The PDK used here is ASAP7 with modified .lib files: the timing, capacitance and power values were changed, while the .lef, .gds and wire RC files are unchanged. All results below are for the modified .lib, and differ from what the original PDK gives.

[config.mk]
export PLATFORM = asap7
export DESIGN_NAME = neuron_train_seq_flat
export DESIGN_NICKNAME = d
export VERILOG_FILES = /design/src/rtl/neuron_ctrl_pkg.sv /design/src/rtl/neuron_train_seq_if.sv /design/src/rtl/neuron_train_seq_sat_counter.sv /design/src/rtl/neuron_train_seq.sv /design/src/flat_wrapper.sv
export SDC_FILE = /design/constraint.sdc
export NUM_CORES = 1
export LEC_CHECK = 0
export BC_NLDM_LIB_FILES = /design/modified/asap7sc7p5t_AO_RVT_FF_nldm_211120.lib /design/modified/asap7sc7p5t_INVBUF_RVT_FF_nldm_220122.lib /design/modified/asap7sc7p5t_OA_RVT_FF_nldm_211120.lib /design/modified/asap7sc7p5t_SIMPLE_RVT_FF_nldm_211120.lib /design/modified/asap7sc7p5t_SEQ_RVT_FF_nldm_220123.lib
export BUFFER_PORTS_ARGS = -buffer_cell BUFx2_ASAP7_75t_R
export CAP_MARGIN = 20
export CORE_MARGIN = 1.2
export CORE_UTILIZATION = 35
export CORNER = BC
export CTS_CLUSTER_DIAMETER = 20
export CTS_CLUSTER_SIZE = 30
export DETAILED_ROUTE_END_ITERATION = 7
export GPL_ROUTABILITY_DRIVEN = 1
export REMOVE_ABC_BUFFERS = 1
export SLEW_MARGIN = 10
export SYNTH_ARGS = -nofsm -noshare
export SYNTH_HDL_FRONTEND = slang
export SYNTH_SLANG_ARGS = --single-unit
export TNS_END_PERCENT = 100
[constraint.sdc]
# times in ps, capacitances in fF
create_clock -name clk -period 1320 [get_ports clk]
set_input_delay 66 -clock clk [delete_from_list [all_inputs] [get_ports clk]]
set_output_delay 66 -clock clk [all_outputs]
set_load 10 [all_outputs]
[src/rtl/neuron_ctrl_pkg.sv]
// rtl/neuron_ctrl_pkg.sv - shared state encoding and default widths for the training sequencer
package neuron_ctrl_pkg;

  localparam int ADDR_W_DEF  = 4;
  localparam int EPOCH_W_DEF = 8;

  typedef enum logic [3:0] {
    IDLE,
    INIT,
    FETCH,
    LOAD,
    CALC,
    WAIT,
    UPDATE,
    NEXT,
    CHECK,
    FINISH
  } state_t;

endpackage

[src/rtl/neuron_train_seq_if.sv]
// rtl/neuron_train_seq_if.sv - sequencer-to-datapath strobes and sample memory address
interface neuron_train_seq_if #(
  parameter int ADDR_W = 4
);

  logic [ADDR_W-1:0] mem_addr;
  logic              mem_rd;
  logic              ld_x;
  logic              clr_w;
  logic              calc_go;
  logic              calc_done;
  logic              y_eq_t;
  logic              ld_w;

  modport master (
    output mem_addr, mem_rd, ld_x, clr_w, calc_go, ld_w,
    input  calc_done, y_eq_t
  );

  modport slave (
    input  mem_addr, mem_rd, ld_x, clr_w, calc_go, ld_w,
    output calc_done, y_eq_t
  );

endinterface

[src/rtl/neuron_train_seq_sat_counter.sv]
// rtl/neuron_train_seq_sat_counter.sv - clearable up-counter that sticks at all-ones
module sat_counter #(
  parameter int W = 4
) (
  input  logic         clk,
  input  logic         rst,
  input  logic         clr,
  input  logic         inc,
  output logic [W-1:0] q
);

  always_ff @(posedge clk) begin
    if (rst || clr) begin
      q <= '0;
    end else if (inc && (q != {W{1'b1}})) begin
      q <= q + 1'b1;
    end
  end

endmodule

[src/rtl/neuron_train_seq.sv]
// rtl/neuron_train_seq.sv - epoch/sample sequencer driving the perceptron training datapath
module neuron_train_seq
  import neuron_ctrl_pkg::*;
#(
  parameter int ADDR_W  = ADDR_W_DEF,
  parameter int EPOCH_W = EPOCH_W_DEF
) (
  input  logic                clk,
  input  logic                rst,
  input  logic                start,
  input  logic                abort,
  input  logic [ADDR_W-1:0]   last_addr,
  input  logic [EPOCH_W-1:0]  max_epochs,
  neuron_train_seq_if.master  dp,
  output logic                busy,
  output logic                done,
  output logic                converged,
  output logic [EPOCH_W-1:0]  epoch_cnt,
  output logic [ADDR_W:0]     err_cnt
);

  state_t             state_q, state_d;
  logic [ADDR_W-1:0]  addr_q;
  logic [ADDR_W-1:0]  last_q;
  logic [EPOCH_W-1:0] max_q;
  logic [EPOCH_W-1:0] epoch_next;
  logic               aborting;
  logic               at_last;
  logic               clean_epoch;
  logic               limit_hit;
  logic               ep_clr, ep_inc, err_clr, err_inc;

  assign aborting    = abort && (state_q != IDLE);
  assign at_last     = (addr_q == last_q);
  assign clean_epoch = (err_cnt == '0);
  // Limit is judged against the count this CHECK is about to write.
  assign epoch_next  = (epoch_cnt == {EPOCH_W{1'b1}}) ? epoch_cnt : epoch_cnt + 1'b1;
  assign limit_hit   = (max_q != '0) && (epoch_next == max_q);

  always_ff @(posedge clk) begin
    if (rst) begin
      state_q <= IDLE;
    end else begin
      state_q <= state_d;
    end
  end

  always_comb begin
    state_d = state_q;
    case (state_q)
      IDLE:    if (start) state_d = INIT;
      INIT:    state_d = FETCH;
      FETCH:   state_d = LOAD;
      LOAD:    state_d = CALC;
      CALC:    state_d = WAIT;
      WAIT:    if (dp.calc_done) state_d = dp.y_eq_t ? NEXT : UPDATE;
      UPDATE:  state_d = NEXT;
      NEXT:    state_d = at_last ? CHECK : FETCH;
      CHECK:   state_d = (clean_epoch || limit_hit) ? FINISH : FETCH;
      FINISH:  state_d = IDLE;
      default: state_d = IDLE;
    endcase
    if (aborting) state_d = IDLE;
  end

  assign dp.mem_addr = addr_q;
  assign dp.mem_rd   = (state_q == FETCH);
  assign dp.ld_x     = (state_q == LOAD);
  assign dp.clr_w    = (state_q == INIT);
  assign dp.calc_go  = (state_q == CALC);
  assign dp.ld_w     = (state_q == UPDATE);
  assign busy        = (state_q != IDLE);
  assign done        = (state_q == FINISH);

  always_ff @(posedge clk) begin
    if (rst) begin
      addr_q    <= '0;
      last_q    <= '0;
      max_q     <= '0;
      converged <= 1'b0;
    end else if (aborting) begin
      converged <= 1'b0;
    end else begin
      case (state_q)
        INIT: begin
          addr_q    <= '0;
          last_q    <= last_addr;
          max_q     <= max_epochs;
          converged <= 1'b0;
        end
        NEXT: if (!at_last) addr_q <= addr_q + 1'b1;
        CHECK: begin
          if (clean_epoch) begin
            converged <= 1'b1;
          end else if (limit_hit) begin
            converged <= 1'b0;
          end else begin
            addr_q <= '0;
          end
        end
        default: ;
      endcase
    end
  end

  assign ep_clr  = !aborting && (state_q == INIT);
  assign ep_inc  = !aborting && (state_q == CHECK);
  assign err_inc = !aborting && (state_q == WAIT) && dp.calc_done && !dp.y_eq_t;
  assign err_clr = !aborting && ((state_q == INIT) ||
                                 ((state_q == CHECK) && !clean_epoch && !limit_hit));

  sat_counter #(.W(EPOCH_W)) u_epoch_cnt (
    .clk (clk),
    .rst (rst),
    .clr (ep_clr),
    .inc (ep_inc),
    .q   (epoch_cnt)
  );

  sat_counter #(.W(ADDR_W + 1)) u_err_cnt (
    .clk (clk),
    .rst (rst),
    .clr (err_clr),
    .inc (err_inc),
    .q   (err_cnt)
  );

endmodule

[src/flat_wrapper.sv]
// flat-port wrapper written by rule: the top's interface ports become plain ports
module neuron_train_seq_flat import neuron_ctrl_pkg::*;
#(
  parameter int ADDR_W  = ADDR_W_DEF,
  parameter int EPOCH_W = EPOCH_W_DEF
)
  (clk, rst, start, abort, last_addr, max_epochs, busy, done, converged, epoch_cnt, err_cnt, dp_mem_addr, dp_mem_rd, dp_ld_x, dp_clr_w, dp_calc_go, dp_ld_w, dp_calc_done, dp_y_eq_t);
  neuron_train_seq_if #(.ADDR_W(ADDR_W)) dp_i ();
  input  logic clk;
  input  logic rst;
  input  logic start;
  input  logic abort;
  input  logic [ADDR_W-1:0] last_addr;
  input  logic [EPOCH_W-1:0] max_epochs;
  output logic busy;
  output logic done;
  output logic converged;
  output logic [EPOCH_W-1:0] epoch_cnt;
  output logic [ADDR_W:0] err_cnt;
  output wire logic [$bits(dp_i.mem_addr)-1:0] dp_mem_addr;
  output wire logic [$bits(dp_i.mem_rd)-1:0] dp_mem_rd;
  output wire logic [$bits(dp_i.ld_x)-1:0] dp_ld_x;
  output wire logic [$bits(dp_i.clr_w)-1:0] dp_clr_w;
  output wire logic [$bits(dp_i.calc_go)-1:0] dp_calc_go;
  output wire logic [$bits(dp_i.ld_w)-1:0] dp_ld_w;
  input wire logic [$bits(dp_i.calc_done)-1:0] dp_calc_done;
  input wire logic [$bits(dp_i.y_eq_t)-1:0] dp_y_eq_t;
  assign dp_mem_addr = dp_i.mem_addr;
  assign dp_mem_rd = dp_i.mem_rd;
  assign dp_ld_x = dp_i.ld_x;
  assign dp_clr_w = dp_i.clr_w;
  assign dp_calc_go = dp_i.calc_go;
  assign dp_ld_w = dp_i.ld_w;
  assign dp_i.calc_done = dp_calc_done;
  assign dp_i.y_eq_t = dp_y_eq_t;
  neuron_train_seq #(.ADDR_W(ADDR_W), .EPOCH_W(EPOCH_W)) u_core (.clk(clk), .rst(rst), .start(start), .abort(abort), .last_addr(last_addr), .max_epochs(max_epochs), .dp(dp_i), .busy(busy), .done(done), .converged(converged), .epoch_cnt(epoch_cnt), .err_cnt(err_cnt));
endmodule
[asap7_excerpts/config.mk]
# Excerpt of asap7/config.mk
# A value set with ?= is a default, which the design's own settings replace.
export DONT_USE_CELLS          = *x1p*_ASAP7* *xp*_ASAP7*
export DONT_USE_CELLS          += SDF* ICG*
export MIN_ROUTING_LAYER       ?= M2
export MIN_CLK_ROUTING_LAYER   ?= M4
export MAX_ROUTING_LAYER       ?= M7
[asap7_excerpts/tech.lef]
# Excerpt of asap7/lef/asap7_tech_1x_201209.lef
LAYER M2
  TYPE ROUTING ;
  DIRECTION HORIZONTAL ;
  WIDTH 0.018 ;
  PITCH 0.045 0.036 ;
END M2
LAYER M3
  TYPE ROUTING ;
  DIRECTION VERTICAL ;
  PITCH 0.036 ;
  WIDTH 0.018 ;
END M3
LAYER M4
  TYPE ROUTING ;
  DIRECTION HORIZONTAL ;
  PITCH 0.048 ;
  WIDTH 0.024 ;
END M4
LAYER M5
  TYPE ROUTING ;
  DIRECTION VERTICAL ;
  PITCH 0.048 ;
  WIDTH 0.024 ;
END M5
LAYER M6
  TYPE ROUTING ;
  DIRECTION HORIZONTAL ;
  PITCH 0.064 ;
  WIDTH 0.032 ;
END M6
LAYER M7
  TYPE ROUTING ;
  DIRECTION VERTICAL ;
  PITCH 0.064 ;
  WIDTH 0.032 ;
  TYPE ROUTING ;
  DIRECTION VERTICAL ;
END M7
# Excerpt of asap7/lef/asap7sc7p5t_28_R_1x_220121a.lef
SITE asap7sc7p5t
  CLASS CORE ;
  SIZE 0.054 BY 0.270 ;
END asap7sc7p5t
[asap7_excerpts/setRC.tcl]
# Excerpt of asap7/setRC.tcl
# Resistance in kohm and capacitance in fF, per um of wire. Final timing uses extracted values instead.
set_layer_rc -layer M2 -resistance 4.62311E-02 -capacitance 1.84542E-01
set_layer_rc -layer M3 -resistance 3.63251E-02 -capacitance 1.53955E-01
set_layer_rc -layer M4 -resistance 2.03083E-02 -capacitance 1.89434E-01
set_layer_rc -layer M5 -resistance 1.93005E-02 -capacitance 1.71593E-01
set_layer_rc -layer M6 -resistance 1.18619E-02 -capacitance 1.76146E-01
set_layer_rc -layer M7 -resistance 1.25311E-02 -capacitance 1.47030E-01
set_wire_rc -signal -resistance 3.23151E-02 -capacitance 1.73323E-01
set_wire_rc -clock -resistance 5.13971E-02 -capacitance 1.44549E-01
[asap7_excerpts/modified/cells.lib]
/* modified .lib (not the original values) */
/* An excerpt, not the whole library; the values are the modified ones that the flow read. Cells:
   for some kinds of gate, the type with the most instances after synthesis of run 1. Some cells of
   the worst setup path after layout of run 1 are included. Some of that path's arcs have their
   delay table, with only the index points near the path's slews and loads. The other tables are
   samples, cut to their first index points. All files have the units and conditions of the first.
   Other cells, attributes and tables are omitted. */
/* /design/modified/asap7sc7p5t_AO_RVT_FF_nldm_211120.lib (modified) */
library (asap7sc7p5t_AO_RVT_FF_nldm_211120) {
  delay_model : table_lookup;
  capacitive_load_unit (1,ff);
  leakage_power_unit : "1pW";
  time_unit : "1ps";
  voltage_unit : "1V";
  nom_voltage : 0.77;
  lu_table_template (delay_template_7x7_x1) {
    variable_1 : input_net_transition;
    variable_2 : total_output_net_capacitance;
  }
  cell (AO21x1_ASAP7_75t_R) {
    area : 0.08748;
    leakage_power () {
      value : 40.1874;
    }
    pin (Y) {
      direction : output;
      function : "(A1 * A2) + (B)";
    }
    pin (A1) {
      direction : input;
      capacitance : 0.545607;
    }
    pin (A2) {
      direction : input;
      capacitance : 0.558072;
    }
    pin (B) {
      direction : input;
      capacitance : 0.558327;
    }
  }
  cell (AO21x2_ASAP7_75t_R) {
    area : 0.10206;
    pin (Y) {
      direction : output;
      function : "(A1 * A2) + (B)";
      timing () {
        related_pin : "A1";
        timing_sense : positive_unate;
        timing_type : combinational;
        cell_fall (delay_template_7x7_x1) {
          index_1 ("20, 40");
          index_2 ("1.44, 2.88, 5.76");
          values ( \
            "43.6636, 48.5021, 56.6421", \
            "53.9322, 58.9692, 67.2446" \
          );
        }
      }
    }
    pin (A1) {
      direction : input;
      capacitance : 0.545279;
    }
    pin (A2) {
      direction : input;
      capacitance : 0.559291;
    }
    pin (B) {
      direction : input;
      capacitance : 0.559514;
    }
  }
  cell (AOI21x1_ASAP7_75t_R) {
    area : 0.11664;
    pin (Y) {
      direction : output;
      function : "(!A1 * !B) + (!A2 * !B)";
      timing () {
        related_pin : "A2";
        timing_sense : negative_unate;
        timing_type : combinational;
        cell_rise (delay_template_7x7_x1) {
          index_1 ("10, 20");
          index_2 ("0.72, 1.44");
          values ( \
            "17.3754, 21.1123", \
            "20.9573, 25.2749" \
          );
        }
      }
    }
    pin (A1) {
      direction : input;
      capacitance : 1.09102;
    }
    pin (A2) {
      direction : input;
      capacitance : 0.958998;
    }
    pin (B) {
      direction : input;
      capacitance : 1.09263;
    }
  }
}
/* /design/modified/asap7sc7p5t_INVBUF_RVT_FF_nldm_220122.lib (modified) */
library (asap7sc7p5t_INVBUF_RVT_FF_nldm_211120) {
  lu_table_template (delay_template_7x7_x1) {
    variable_1 : input_net_transition;
    variable_2 : total_output_net_capacitance;
  }
  cell (BUFx2_ASAP7_75t_R) {
    area : 0.0729;
    leakage_power () {
      value : 76.5412;
    }
    pin (Y) {
      direction : output;
      function : "A";
      timing () {
        related_pin : "A";
        timing_sense : positive_unate;
        timing_type : combinational;
        cell_rise (delay_template_7x7_x1) {
          index_1 ("5, 10, 20");
          index_2 ("1.44, 2.88");
          values ( \
            "21.8161, 25.7479", \
            "24.4375, 28.3592", \
            "29.0831, 32.9803" \
          );
        }
      }
    }
    pin (A) {
      direction : input;
      capacitance : 0.600124;
    }
  }
  cell (INVx1_ASAP7_75t_R) {
    area : 0.04374;
    leakage_power () {
      value : 30.3331;
    }
    pin (Y) {
      direction : output;
      function : "!A";
      timing () {
        related_pin : "A";
        timing_sense : negative_unate;
        timing_type : combinational;
        cell_rise (delay_template_7x7_x1) {
          index_1 ("5, 10");
          index_2 ("0.72, 1.44");
          values ( \
            "9.62687, 13.2874", \
            "12.3664, 16.4044" \
          );
        }
      }
    }
    pin (A) {
      direction : input;
      capacitance : 0.74525;
    }
  }
}
/* /design/modified/asap7sc7p5t_OA_RVT_FF_nldm_211120.lib (modified) */
library (asap7sc7p5t_OA_RVT_FF_nldm_211120) {
  lu_table_template (delay_template_7x7_x1) {
    variable_1 : input_net_transition;
    variable_2 : total_output_net_capacitance;
  }
  cell (OA211x2_ASAP7_75t_R) {
    area : 0.11664;
    leakage_power () {
      value : 98.883;
    }
    pin (Y) {
      direction : output;
      function : "(A1 * B * C) + (A2 * B * C)";
      timing () {
        related_pin : "A1";
        timing_sense : positive_unate;
        timing_type : combinational;
        cell_rise (delay_template_7x7_x1) {
          index_1 ("5, 10");
          index_2 ("1.44, 2.88, 5.76");
          values ( \
            "29.4257, 33.8101, 41.0516", \
            "31.5836, 35.8226, 43.0988" \
          );
        }
      }
    }
    pin (A1) {
      direction : input;
      capacitance : 0.492461;
    }
    pin (A2) {
      direction : input;
      capacitance : 0.519081;
    }
    pin (B) {
      direction : input;
      capacitance : 0.397685;
    }
    pin (C) {
      direction : input;
      capacitance : 0.407008;
    }
  }
}
/* /design/modified/asap7sc7p5t_SIMPLE_RVT_FF_nldm_211120.lib (modified) */
library (asap7sc7p5t_SIMPLE_RVT_FF_nldm_250407) {
  lu_table_template (delay_template_7x7) {
    variable_1 : input_net_transition;
    variable_2 : total_output_net_capacitance;
  }
  power_lut_template (power_template_7x7) {
    variable_1 : input_transition_time;
    variable_2 : total_output_net_capacitance;
  }
  cell (AND3x1_ASAP7_75t_R) {
    area : 0.08748;
    cell_leakage_power : 31.5963;
    leakage_power () {
      value : 31.5963;
    }
    pin (Y) {
      direction : output;
      function : "(A * B * C)";
    }
    pin (A) {
      direction : input;
      capacitance : 0.601056;
    }
    pin (B) {
      direction : input;
      capacitance : 0.563451;
    }
    pin (C) {
      direction : input;
      capacitance : 0.593784;
    }
  }
  cell (AND4x1_ASAP7_75t_R) {
    area : 0.10206;
    pin (Y) {
      direction : output;
      function : "(A * B * C * D)";
      timing () {
        related_pin : "C";
        timing_sense : positive_unate;
        timing_type : combinational;
        cell_fall (delay_template_7x7) {
          index_1 ("10, 20, 40");
          index_2 ("0.72, 1.44");
          values ( \
            "21.1651, 24.2992", \
            "25.8067, 28.9824", \
            "32.2459, 35.5386" \
          );
        }
      }
    }
    pin (A) {
      direction : input;
      capacitance : 0.604983;
    }
    pin (B) {
      direction : input;
      capacitance : 0.56475;
    }
    pin (C) {
      direction : input;
      capacitance : 0.563142;
    }
    pin (D) {
      direction : input;
      capacitance : 0.579652;
    }
  }
  cell (NAND2x1_ASAP7_75t_R) {
    area : 0.08748;
    cell_leakage_power : 73.753;
    leakage_power () {
      value : 73.753;
    }
    pin (Y) {
      direction : output;
      function : "(!A) + (!B)";
      timing () {
        related_pin : "A";
        timing_sense : negative_unate;
        timing_type : combinational;
        cell_rise (delay_template_7x7) {
          index_1 ("5, 10");
          index_2 ("0.72, 1.44, 2.88");
          values ( \
            "11.9426, 15.0261, 21.0199", \
            "14.4667, 17.5686, 23.6033" \
          );
        }
      }
      internal_power () {
        related_pin : "B";
        rise_power (power_template_7x7) {
          index_1 ("5, 10");
          index_2 ("0.72, 1.44, 2.88");
          values ( \
            "0.238273, 0.260509, 0.280855", \
            "0.217319, 0.236611, 0.259051" \
          );
        }
      }
    }
    pin (A) {
      direction : input;
      capacitance : 0.949502;
    }
    pin (B) {
      direction : input;
      capacitance : 0.950884;
    }
  }
  cell (NOR2x1_ASAP7_75t_R) {
    area : 0.08748;
    cell_leakage_power : 32.5698;
    leakage_power () {
      value : 32.5698;
    }
    pin (Y) {
      direction : output;
      function : "(!A * !B)";
      timing () {
        related_pin : "A";
        timing_sense : negative_unate;
        timing_type : combinational;
        cell_rise (delay_template_7x7) {
          index_1 ("5, 10, 20");
          index_2 ("0.72, 1.44");
          values ( \
            "7.75681, 9.91643", \
            "9.1501, 11.3786", \
            "10.9451, 13.6021" \
          );
        }
      }
    }
    pin (A) {
      direction : input;
      capacitance : 1.1766;
    }
    pin (B) {
      direction : input;
      capacitance : 1.19253;
    }
  }
  cell (OR3x1_ASAP7_75t_R) {
    area : 0.08748;
    cell_leakage_power : 33.4911;
    leakage_power () {
      value : 33.4911;
    }
    pin (Y) {
      direction : output;
      function : "(A) + (B) + (C)";
    }
    pin (A) {
      direction : input;
      capacitance : 0.594862;
    }
    pin (B) {
      direction : input;
      capacitance : 0.558;
    }
    pin (C) {
      direction : input;
      capacitance : 0.588104;
    }
  }
  cell (OR4x2_ASAP7_75t_R) {
    area : 0.11664;
    pin (Y) {
      direction : output;
      function : "(A) + (B) + (C) + (D)";
      timing () {
        related_pin : "A";
        timing_sense : positive_unate;
        timing_type : combinational;
        cell_fall (delay_template_7x7) {
          index_1 ("40, 80");
          index_2 ("11.52, 23.04");
          values ( \
            "100.373, 127.858", \
            "117.263, 145.107" \
          );
        }
      }
    }
    pin (A) {
      direction : input;
      capacitance : 0.597827;
    }
    pin (B) {
      direction : input;
      capacitance : 0.558713;
    }
    pin (C) {
      direction : input;
      capacitance : 0.556632;
    }
    pin (D) {
      direction : input;
      capacitance : 0.573041;
    }
  }
  cell (XNOR2x2_ASAP7_75t_R) {
    area : 0.16038;
    cell_leakage_power : 118.861;
    leakage_power () {
      value : 118.861;
    }
    pin (Y) {
      direction : output;
      function : "(A * B) + (!A * !B)";
      timing () {
        related_pin : "A";
        timing_sense : non_unate;
        timing_type : combinational;
        cell_rise (delay_template_7x7) {
          index_1 ("5, 10, 20");
          index_2 ("1.44, 2.88, 5.76");
          values ( \
            "27.1632, 30.1335, 35.4663", \
            "28.6768, 31.6542, 36.9816", \
            "31.3259, 34.2995, 39.6406" \
          );
        }
      }
      internal_power () {
        related_pin : "B";
        rise_power (power_template_7x7) {
          index_1 ("5, 10, 20");
          index_2 ("1.44, 2.88, 5.76");
          values ( \
            "0.93532, 0.95008, 0.962607", \
            "0.926385, 0.940262, 0.953555", \
            "0.920968, 0.935123, 0.94854" \
          );
        }
      }
    }
    pin (A) {
      direction : input;
      capacitance : 1.08224;
    }
    pin (B) {
      direction : input;
      capacitance : 1.01434;
    }
  }
}
/* /design/modified/asap7sc7p5t_SEQ_RVT_FF_nldm_220123.lib (modified) */
library (asap7sc7p5t_SEQ_RVT_FF_nldm_220123) {
  lu_table_template (delay_template_7x7) {
    variable_1 : input_net_transition;
    variable_2 : total_output_net_capacitance;
  }
  power_lut_template (passive_power_template_7x1) {
    variable_1 : input_transition_time;
  }
  cell (DFFHQNx1_ASAP7_75t_R) {
    area : 0.2916;
    leakage_power () {
      value : 79.8699;
    }
    pin (QN) {
      direction : output;
      function : "IQN";
      timing () {
        related_pin : "CLK";
        timing_sense : non_unate;
        timing_type : rising_edge;
        cell_fall (delay_template_7x7) {
          index_1 ("40, 80, 160");
          index_2 ("2.88, 5.76, 11.52, 23.04");
          values ( \
            "66.6312, 78.5059, 98.3149, 134.84", \
            "73.56, 85.4452, 105.232, 141.784", \
            "82.5634, 94.4538, 114.266, 150.8" \
          );
        }
      }
    }
    pin (CLK) {
      direction : input;
      capacitance : 0.574211;
      internal_power () {
        when : "(!D * !QN)";
        fall_power (passive_power_template_7x1) {
          index_1 ("5, 10, 20");
          values ( \
            "0.817531, 0.810932, 0.805058" \
          );
        }
      }
    }
    pin (D) {
      direction : input;
      capacitance : 0.683485;
    }
    ff (IQN,IQNN) {
      clocked_on : "CLK";
      next_state : "!D";
    }
  }
}
Results with the modified .lib:
The excerpt's cells in the synthesized netlist of run 1

Cells by type:

| library cell                  | number | area of all instances (um^2) |
|---|---|---|
| INVx1                         | 38     | 1.662 |
| DFFHQNx1                      | 34     | 9.914 |
| NAND2x1                       | 24     | 2.100 |
| OR3x1                         | 18     | 1.575 |
| OA211x2                       | 17     | 1.983 |
| XNOR2x2                       | 16     | 2.566 |
| AND3x1                        | 12     | 1.050 |
| NOR2x1                        | 11     | 0.962 |
| BUFx2                         | 10     | 0.729 |
| AND4x1                        | 7      | 0.714 |
| AO21x1                        | 6      | 0.525 |
| AOI21x1                       | 5      | 0.583 |
| OR4x2                         | 5      | 0.583 |
| AO21x2                        | 1      | 0.102 |
| types not in the excerpt (19) | 55     | 6.371 |
| all cells                     | 259    | 31.420 |

Cell delays on the worst setup path of the routed design of run 1

Extracted parasitics: loads include the wires, and delays are computed at the effective capacitance, not at the whole load.

Path kind: flip-flop to flip-flop
Launch clock arrival: 68.3 ps

Arcs:

| library cell | arc     | edge in and out | input wire delay (ps) | input slew (ps) | fanout | output load (fF) | cell delay (ps) | output arrival (ps) |
|---|---|---|---|---|---|---|---|---|
| DFFHQNx1     | CLK->QN | rise->fall      | 0.0                   | 44.3            | 10     | 9.25             | 90.7            | 159.1 |
| OR4x2        | A->Y    | fall->fall      | 1.1                   | 77.2            | 15     | 13.94            | 121.0           | 281.1 |
| OR3x1        | A->Y    | fall->fall      | 2.4                   | 85.8            | 1      | 0.67             | 62.3            | 345.9 |
| AND4x1       | C->Y    | fall->fall      | 0.1                   | 18.2            | 1      | 0.66             | 24.7            | 370.6 |
| OR3x1        | B->Y    | fall->fall      | 0.0                   | 10.8            | 1      | 0.64             | 37.3            | 408.0 |
| OR4x2        | D->Y    | fall->fall      | 0.0                   | 14.7            | 4      | 3.31             | 68.6            | 476.6 |
| AO21x2       | A1->Y   | fall->fall      | 0.5                   | 32.1            | 5      | 3.83             | 57.2            | 534.3 |
| AO21x1       | A1->Y   | fall->fall      | 0.8                   | 29.5            | 1      | 1.01             | 42.6            | 577.7 |
| AOI21x1      | A2->Y   | fall->rise      | 0.1                   | 18.5            | 1      | 0.76             | 20.6            | 598.4 |

Arrival: 598.5 ps
Required time: 1375.1 ps
Setup slack: 776.6 ps

Results with the modified .lib:
==> impl_metrics.ini, run 1 <==
[outcome]
status = finished, final reports clean

[sta]
max_freq_mhz = 1840
fin_skew_ps = 6.68
maxSlewHeadroom = 0.583
period_minus_slack_ps = 543
hold_slack_ps = 19.8
worst_pin_slew_ps = 133
report.final.hold_viol_count = 0
rsz0062_at_grt = no
min_period_over_period = 0.412
drv_slew = 0
setup_tns_ps = 0
setup_slack_ps = 777
setup_viol = 0

[critical_path]
cp_max_fo = 15
required_ps = 1375
slowest_delay_ps = 121
end_kind = flop
worstPathCellList = OR4x2 -> OR3x1 -> AND4x1 -> OR3x1 -> OR4x2 -> AO21x2 -> AO21x1 -> AOI21x1
critPathArrivalTime_ps = 598
critPathSlowestCell = OR4x2
rrSetupSlack_ps = 777
cp_num_buf_inv = 0
path_delay_family = simple AND/OR/NAND/NOR gates
crit_type = flop to flop
critPathLaunchType = flop

[routing]
drc = 0
initialDrtViolationCount = 41
vias_per_cell = 6.28
drtPass1Iterations = 2
ant_nets = 0
wl_per_cell_um = 1.60
num_vias = 2278
drt_wl_total_um = 579

[yosys]
synth_ff_type = DFFHQNx1
synth_comb_area_leader = simple AND/OR/NAND/NOR gates
yosysSeqAreaShare = 0.316
synth_area_leaders = DFFHQNx1 (32%), XNOR2x2 (8.2%), NAND2x1 (6.7%)
synth-compound-area-share = 0.177
syn_area_um2 = 31.4
synth_simple_gate_area_frac = 0.322
yosys_warnings = 1
synth_fa_ha_area_frac = 0
ys_ff_latch = 34
synth-xor-area-share = 0.0919
syn_inst = 259
synth_top_area_share = 0.316
yosys.area.top_type = DFFHQNx1
ys_types = 33
syn_area_per_cell_um2 = 0.121
synthArstFlopShare = 0

[layout]
nets = 312
drive_gt1_frac = 0.410
fill_cells = 460
final_cells = 363
diodes = 0
syn_to_final_growth_pct = 13.7

[clock_network]
clock-sinks = 34
clk_latency_ps = 70
cts_resized = 0
ctsRootBufferMaster = BUFx2
cts_max_level = 2
cts_setup_buffers = 0
numCtsBuffers = 5
ctsLongestPathBuffers = 2
clk_pin_slew_ps = 45
cts_tree = done
postCtsHoldBufs = 0

[grt]
grtUsageTotal = 0.0517
grt_pass1_vias = 2181
grt_first_pass_wirelength_um = 960
grt_max_degree = 26
globalRouteOverflowTotal = 0

[power_and_ir_drop]
p_leak_nw = 15.6
p_per_area_nw_per_um2 = 2500
vdd.ir_drop.worst_mv = 0.593

[placement]
dp_hpwl_um = 448
dp_cells = 355
portBuffers = 42
pre_cts_slack_ps = 791
finalWeightedCongestion = 0.529

[floorplan]
placementRows = 34
start_util = 0.364
fp.dieH_um = 11.9
die_x_um = 11.9
io_pins = 43
dieArea_um2 = 141
core_area_um2 = 86.3

[min_path]
hp-class = input port to flop

[job]
max_cap_violations = 0
==> layout by cell type (no fill, tap or decap) <==
| cell type | Yosys | routed |
|---|---|---|
| OAI21x1 | 3 | 3 |
| INVx2 | 0 | 2 |
| NOR3x1 | 1 | 1 |
| XOR2x2 | 2 | 2 |
| AND3x1 | 12 | 12 |
| OR4x2 | 5 | 5 |
| AND2x2 | 10 | 10 |
| AO211x2 | 1 | 1 |
| AO221x1 | 1 | 1 |
| OR4x1 | 5 | 5 |
| NOR2x1 | 11 | 11 |
| AO221x2 | 1 | 1 |
| OR2x2 | 7 | 7 |
| AND4x1 | 7 | 7 |
| OA22x2 | 1 | 1 |
| OAI22x1 | 2 | 2 |
| NAND3x1 | 3 | 3 |
| AND5x1 | 1 | 1 |
| AO21x2 | 1 | 1 |
| OR3x1 | 18 | 18 |
| OR5x1 | 2 | 2 |
| NAND2x1 | 24 | 24 |
| INVx3 | 0 | 1 |
| OR3x4 | 1 | 1 |
| OA21x2 | 9 | 9 |
| AO22x1 | 1 | 1 |
| XNOR2x2 | 16 | 16 |
| DFFHQNx1 | 34 | 34 |
| BUFx2 | 10 | 47 |
| AOI21x1 | 5 | 5 |
| OA211x2 | 17 | 17 |
| AO21x1 | 6 | 6 |
| INVx1 | 38 | 38 |
==> power by group <==
part,internal (W),switching [W]
clock network,0.00000531,0.0000149
logic,0.00000932,0.0000102
registers,0.0000469,0.00000263
==> worst paths after layout <==
path / startpoint / endpoint / cells past startpoint
min reg2reg: u_core.u_epoch_cnt.q[7] / u_core.u_epoch_cnt.q[7] / 1
max reg2reg: u_core.u_epoch_cnt.q[0] / u_core.dp.mem_addr[0] / 8
min: rst / u_core.dp.mem_addr[0] / 2
max: u_core.u_epoch_cnt.q[0] / u_core.dp.mem_addr[0] / 8
==> per-stage QoR <==
stage,total power (W),cell area [um^2],utilization
finish,0.0000893,35.7,0.414
floorplan,0.0000670,30.1,-
global placement,0.0000707,35.2,0.408
global route,0.0000920,35.7,0.414
detailed placement,0.0000707,35.2,0.408
CTS,0.0000900,35.7,0.414
==> final cells by class <==
cell class	instances	area (um^2)	area share
tap	68	1.98	0.0555
clock inverter	3	0.190	0.00530
inverter	38	1.66	0.0465
timing repair buffer	42	3.06	0.0857
sequential	34	9.91	0.277
multi-input combinational	173	18.6	0.519
clock buffer	5	0.365	0.0102
==> metal layers <==
metal	GRT usage	vias to the layer above	share of wire	wire length (um)
M7	0	-	0	0
M6	0	0	0	0
M5	0.0158	0	0.041	24
M4	0.0223	26	0.079	46
M3	0.0913	109	0.43	251
M2	0.124	1197	0.44	255
M1	-	946	-	-
==> synthesized netlist by cell type (2+ instances only) <==
| library cell | number |
|---|---|
| INVx1 | 38 |
| OA21x2 | 9 |
| DFFHQNx1 | 34 |
| BUFx2 | 10 |
| NOR2x1 | 11 |
| OA211x2 | 17 |
| AO21x1 | 6 |
| OR3x1 | 18 |
| OR4x1 | 5 |
| NAND3x1 | 3 |
| NAND2x1 | 24 |
| AOI21x1 | 5 |
| AND2x2 | 10 |
| OAI21x1 | 3 |
| OR2x2 | 7 |
| OR4x2 | 5 |
| OR5x1 | 2 |
| AND4x1 | 7 |
| OAI22x1 | 2 |
| BUFx6f | 3 |
| XNOR2x2 | 16 |
| XOR2x2 | 2 |
| AND3x1 | 12 |
==> logic make-up (layout without fill, tap and decap cells) <==
kind of cell / after synthesis / in the layout
simple gates: 107 / 107
buf+inv: 52 / 88
compound gates: 48 / 48
flops: 34 / 34
xor+xnor: 18 / 18
==> flip-flops by register name, indices dropped and copies added, names as in the netlist <==
name	cells
u_core.u_epoch_cnt.q	8
u_core.state_q	4
u_core.dp.mem_addr	4
u_core.max_q	8
u_core.u_err_cnt.q	5
u_core.converged	1
u_core.last_q	4
==> worst reg2reg max path, stage delays in order (launching register included) <==
cell      delay (ps)
DFFHQNx1          91
OR4x2            122
OR3x1             65
AND4x1            25
OR3x1             37
OR4x2             69
AO21x2            58
AO21x1            43
AOI21x1           21
No activity file was read; power rests on OpenSTA's default activity.
==> run 2: changes to the inputs <==
==> constraint.sdc (replaced) <==
# times in ps, capacitances in fF
create_clock -name clk -period 560 [get_ports clk]
set_input_delay 28 -clock clk [delete_from_list [all_inputs] [get_ports clk]]
set_output_delay 28 -clock clk [all_outputs]
set_load 10 [all_outputs]
Results with the modified .lib:
==> run 2 against run 1 <==
Non-clock buffer count rose by 19. Critical path depth is the same. Count of clock-buffer cells in the layout unchanged. Setup slack worse by 730 ps. Total power increased by 140%. Hold slack got worse by 8.1 ps. Fmax increased by 6.2%. Clock power grew 140%. Final cell count increased by 5.2%. Clock skew rose by 0.20 ps. Routed wire length rose by 4.3%. Register-to-register slack got worse by 730 ps. Critical path type unchanged. Critical endpoint is now u_core.dp.mem_addr[2]. Largest cell class unchanged. Largest power group unchanged.
==> impl_metrics.ini, run 2 (same netlist as run 1, synthesis figures left out) <==
[floorplan]
io_pins = 43
placementRows = 34
die_x_um = 11.9
start_util = 0.364
dieArea_um2 = 141
core_area_um2 = 86.3
fp.dieH_um = 11.9

[critical_path]
cp_max_fo = 15
rrSetupSlack_ps = 49
worstReg2RegEnd = u_core.dp.mem_addr[2]
critPathLaunchType = flop
required_ps = 614
slowest_delay_ps = 105
r2r-start = u_core.u_epoch_cnt.q[3]
end_kind = flop
cp_num_buf_inv = 0
path_delay_family = simple AND/OR/NAND/NOR gates
worstPathCellList = OR4x2 -> OR3x1 -> AND4x1 -> OR3x1 -> OR4x2 -> AO21x2 -> AO21x1 -> AOI21x1
critPathArrivalTime_ps = 565
critPathSlowestCell = OR4x2
worstSetupPathDepth = 8
crit_type = flop to flop
r2r.worst_path.cells = 8

[placement]
finalWeightedCongestion = 0.527
dp_hpwl_um = 454
portBuffers = 42

[routing]
wl_m2_um = 272
initialDrtViolationCount = 58
wl_per_cell_um = 1.58
drc = 0
vias_per_cell = 6.14
drtPass1Iterations = 2
highest_layer = M5
drt_wl_total_um = 604
num_vias = 2344
wl_m4_um = 42
ant_nets = 0
wl_m3_um = 264

[clock_network]
cts_resized = 0
cts_tree = done
cts_max_level = 2
numCtsBuffers = 5
cts_setup_buffers = 0
clk_pin_slew_ps = 45
postCtsHoldBufs = 14
clk_latency_ps = 71
ctsRootBufferMaster = BUFx2
ctsLongestPathBuffers = 2
clock-sinks = 34

[min_path]
hp-class = input port to flop
hold_path_end = u_core.max_q[1]
holdCritStartpoint = max_epochs[1]
holdPathStages = 3

[job]
max_cap_violations = 0

[sta]
maxSlewHeadroom = 0.642
fin_skew_ps = 6.88
report.final.hold_viol_count = 0
drv_slew = 0
setup_tns_ps = 0
min_period_over_period = 0.913
setup_viol = 0
max_freq_mhz = 1960
period_minus_slack_ps = 511
rsz0062_at_grt = no
worst_pin_slew_ps = 114

[layout]
nets = 331
drive_gt1_frac = 0.446
syn_to_final_growth_pct = 18.3
largest_registers = u_core.max_q (8), u_core.u_epoch_cnt.q (8), u_core.u_err_cnt.q (5)
final_common_cell = BUFx2
diodes = 0
layout_common_cells = BUFx2 (62), INVx1 (38), DFFHQNx1 (34)
fill_cells = 458

[grt]
grt_first_pass_wirelength_um = 988
globalRouteOverflowTotal = 0
grt_pass1_vias = 2239
grt_max_degree = 25
grtUsageTotal = 0.0534

[power_and_ir_drop]
p_leak_nw = 16.7
power_w = 0.000213
vdd.ir_drop.worst_mv = 1.25
p_per_area_nw_per_um2 = 5730

[outcome]
status = finished, final reports clean
## run 2: cell count changes in the layout (fill, tap and decap cells not counted)
cell   previous run  this run
BUFx3             0         4
BUFx2            47        62
## run 2: worst max path at each step
stage / start / to
3_3_place_gp: u_core.u_epoch_cnt.q[3] / u_core.dp.mem_addr[0]
5_1_grt: u_core.u_epoch_cnt.q[3] / u_core.dp.mem_addr[2]
4_1_cts: u_core.u_epoch_cnt.q[3] / u_core.dp.mem_addr[2]
3_5_place_dp: u_core.u_epoch_cnt.q[3] / u_core.dp.mem_addr[0]
2_1_floorplan: u_core.u_epoch_cnt.q[0] / u_core.dp.mem_addr[0]
6_report: u_core.u_epoch_cnt.q[3] / u_core.dp.mem_addr[2]
## run 2: power by group
group / leakage (nW) / switching (W) / internal [W]
clock: 0.298 / 0.0000356 / 0.0000125
combinational: 13.5 / 0.0000248 / 0.0000234
sequential: 2.96 / 0.00000623 / 0.000111
## run 2: routing by layer
metal	vias to the layer above	GRT usage
M1	984	-
M2	1245	0.129
M3	89	0.0959
M4	26	0.0205
M5	0	0.0161
M6	0	0
M7	-	0
## run 2: worst reg2reg max path, delay by kind of cell (launching register included)
kind / cells / stage delay, ps
AND/OR/NAND/NOR: 5 / 301
flip-flops: 1 / 74
AO/OA/AOI/OAI: 3 / 122
## run 2: area by class of cell
type | count | area, um^2 | share of cell area
inverters | 38 | 1.66 | 0.0447
multi-input cells | 173 | 18.6 | 0.499
repair buffers | 61 | 4.51 | 0.121
clock buffers | 5 | 0.365 | 0.00980
clock inverters | 3 | 0.190 | 0.00510
flip-flops and latches | 34 | 9.91 | 0.267
well taps | 68 | 1.98 | 0.0533
## run 2: metrics by stage
stage | setup WS, ps | cell area (um^2) | utilization | hold slack (ps) | instances
final | 48.5 | 37.2 | 0.431 | 11.7 | 382
after global routing | 37.1 | 37.2 | 0.431 | 7.82 | 382
after CTS | 52.3 | 37.1 | 0.430 | 0.353 | 381
after detailed placement | 65.6 | 35.5 | 0.412 | 60.4 | 359
after global placement | 71.2 | 35.5 | 0.412 | 59.1 | 359
after floorplan | 55.6 | 30.1 | - | 23.9 | 245
==> run 3: changes to the inputs <==
--- a/config.mk
+++ b/config.mk
@@ -9,7 +9,7 @@
 export BUFFER_PORTS_ARGS = -buffer_cell BUFx2_ASAP7_75t_R
 export CAP_MARGIN = 20
 export CORE_MARGIN = 1.2
-export CORE_UTILIZATION = 35
+export CORE_UTILIZATION = 40
 export CORNER = BC
 export CTS_CLUSTER_DIAMETER = 20
 export CTS_CLUSTER_SIZE = 30
Results with the modified .lib:
==> run 3 against run 2 <==
Clock skew decreased by 0.92 ps. Critical endpoint is now u_core.dp.mem_addr[0]. First-iteration DRC count down 8.6%. Sequential power about the same. Hold slack worse by 7.4 ps. Register-to-register slack gained 3 ps. Count of clock-buffer cells in the layout is 2 higher. Final cell count fell by 1.3%. Via count increased by 0.98%. Setup slack gained 3.0 ps. Total power rose by 0.51%. Global-route usage up 0.55 points.
==> impl_metrics.ini, run 3 (same netlist as run 1, synthesis figures left out) <==
[clock_network]
cts_tree = done
ctsRootBufferMaster = BUFx2
cts_setup_buffers = 0
postCtsHoldBufs = 14
ctsLongestPathBuffers = 2
cts_max_level = 2
clk_latency_ps = 69
clock-sinks = 34
cts_resized = 0
numCtsBuffers = 5
clk_pin_slew_ps = 43

[grt]
grt_max_degree = 25
grt_first_pass_wirelength_um = 980
grtUsageTotal = 0.0589
globalRouteOverflowTotal = 0
grt_pass1_vias = 2223

[routing]
wl_m4_um = 45
drtPass1Iterations = 4
vias_per_cell = 6.28
wl_m2_um = 262
drc = 0
wl_per_cell_um = 1.58
wl_m3_um = 257
initialDrtViolationCount = 53
num_vias = 2367
drt_wl_total_um = 594
ant_nets = 0

[layout]
largest_registers = u_core.max_q (8), u_core.u_epoch_cnt.q (8), u_core.u_err_cnt.q (5)
fill_cells = 473
nets = 330
regArea_um2 = 9.91
syn_to_final_growth_pct = 17.9
drive_gt1_frac = 0.444
final_common_cell = BUFx2
diodes = 0
layout_common_cells = BUFx2 (62), INVx1 (38), DFFHQNx1 (34)
final_cells = 377
multiInputGateArea_um2 = 18.6

[min_path]
holdPathStages = 3
holdCritStartpoint = rst
hp-class = input port to flop

[floorplan]
dieArea_um2 = 127
placementRows = 32
die_x_um = 11.3
fp.dieH_um = 11.3
io_pins = 43
core_area_um2 = 76.0
start_util = 0.413

[job]
max_cap_violations = 0

[power_and_ir_drop]
power_frac_comb = 0.225
p_leak_nw = 16.7
p_per_area_nw_per_um2 = 5780
p_switching_w = 0.0000642
power_frac_seq = 0.544
p_clk_frac = 0.231
switching_share = 0.300
vdd.ir_drop.worst_mv = 1.23
internal-power_w = 0.000150

[critical_path]
critPathSlowestCell = OR4x2
cp_num_buf_inv = 0
slowest_delay_ps = 105
r2r-start = u_core.u_epoch_cnt.q[3]
crit_type = flop to flop
cp_max_fo = 15
required_ps = 615
critPathArrivalTime_ps = 563
critPathLaunch = u_core.u_epoch_cnt.q[3]
path_delay_family = simple AND/OR/NAND/NOR gates
rrSetupSlack_ps = 51
worstSetupPathDepth = 8
critPathLaunchType = flop
end_kind = flop
r2r.worst_path.cells = 8
crit_end = u_core.dp.mem_addr[0]
worstReg2RegEnd = u_core.dp.mem_addr[0]
worstPathCellList = OR4x2 -> OR3x1 -> AND4x1 -> OR3x1 -> OR4x2 -> AO21x2 -> AO21x1 -> AOI21x1

[placement]
finalWeightedCongestion = 0.534
portBuffers = 42
dp_hpwl_um = 449
dp_cells = 355

[sta]
period_minus_slack_ps = 509
min_period_over_period = 0.908
rsz0062_at_grt = no
drv_slew = 0
setup_tns_ps = 0
fin_skew_ps = 5.97
max_freq_mhz = 1970
setup_viol = 0
maxSlewHeadroom = 0.620
worst_pin_slew_ps = 122
report.final.hold_viol_count = 0

[outcome]
status = finished, final reports clean
## run 3: worst min-delay path, stage by stage
cell	delay, ps
BUFx2	17
BUFx2	30
AOI21x1	16
## run 3: final cells by class
type / instances / share of cell area
clock buffer: 7 / 0.0150
clock inverter: 1 / 0.00157
inverter: 38 / 0.0449
multi-input combinational: 173 / 0.501
sequential: 34 / 0.268
tap: 64 / 0.0504
timing repair buffer: 60 / 0.120
## run 3: power by group through the flow
stage | sequential (W) | clock [W] | combinational [W]
after CTS | 0.000117 | 0.0000501 | 0.0000482
after floorplan | 0.000120 | 0 | 0.0000384
final | 0.000117 | 0.0000495 | 0.0000481
after detailed placement | 0.000120 | 0 | 0.0000462
after global routing | 0.000117 | 0.0000528 | 0.0000505
after global placement | 0.000121 | 0 | 0.0000462
## run 3: worst min path at each step
stage | endpoint | slack (ps)
global placement | u_core.dp.mem_addr[0] | 59
global route | u_core.dp.mem_addr[2] | 1
CTS | u_core.dp.mem_addr[0] | 2
finish | u_core.dp.mem_addr[0] | 4
detailed placement | u_core.dp.mem_addr[0] | 60
floorplan | u_core.dp.mem_addr[0] | 24
## run 3: per-stage QoR
stage / total power (W) / utilization / area (um^2) / hold WS [ps] / setup WS (ps)
final: 0.000214 / 0.487 / 37.0 / 4.32 / 51.5
after global routing: 0.000221 / 0.487 / 37.0 / 1.36 / 34.8
after CTS: 0.000215 / 0.487 / 37.0 / 2.43 / 52.3
after detailed placement: 0.000167 / 0.466 / 35.4 / 59.6 / 65.8
after global placement: 0.000167 / 0.466 / 35.4 / 59.2 / 70.8
after floorplan: 0.000158 / - / 30.1 / 23.9 / 55.6
## run 3: layer usage
layer,vias up,GRT usage,part of all wire
M4,29,0.0209,0.076
M7,-,0,0
M2,1252,0.142,0.44
M3,104,0.104,0.43
M6,0,0,0
M1,982,-,-
M5,0,0.0223,0.047
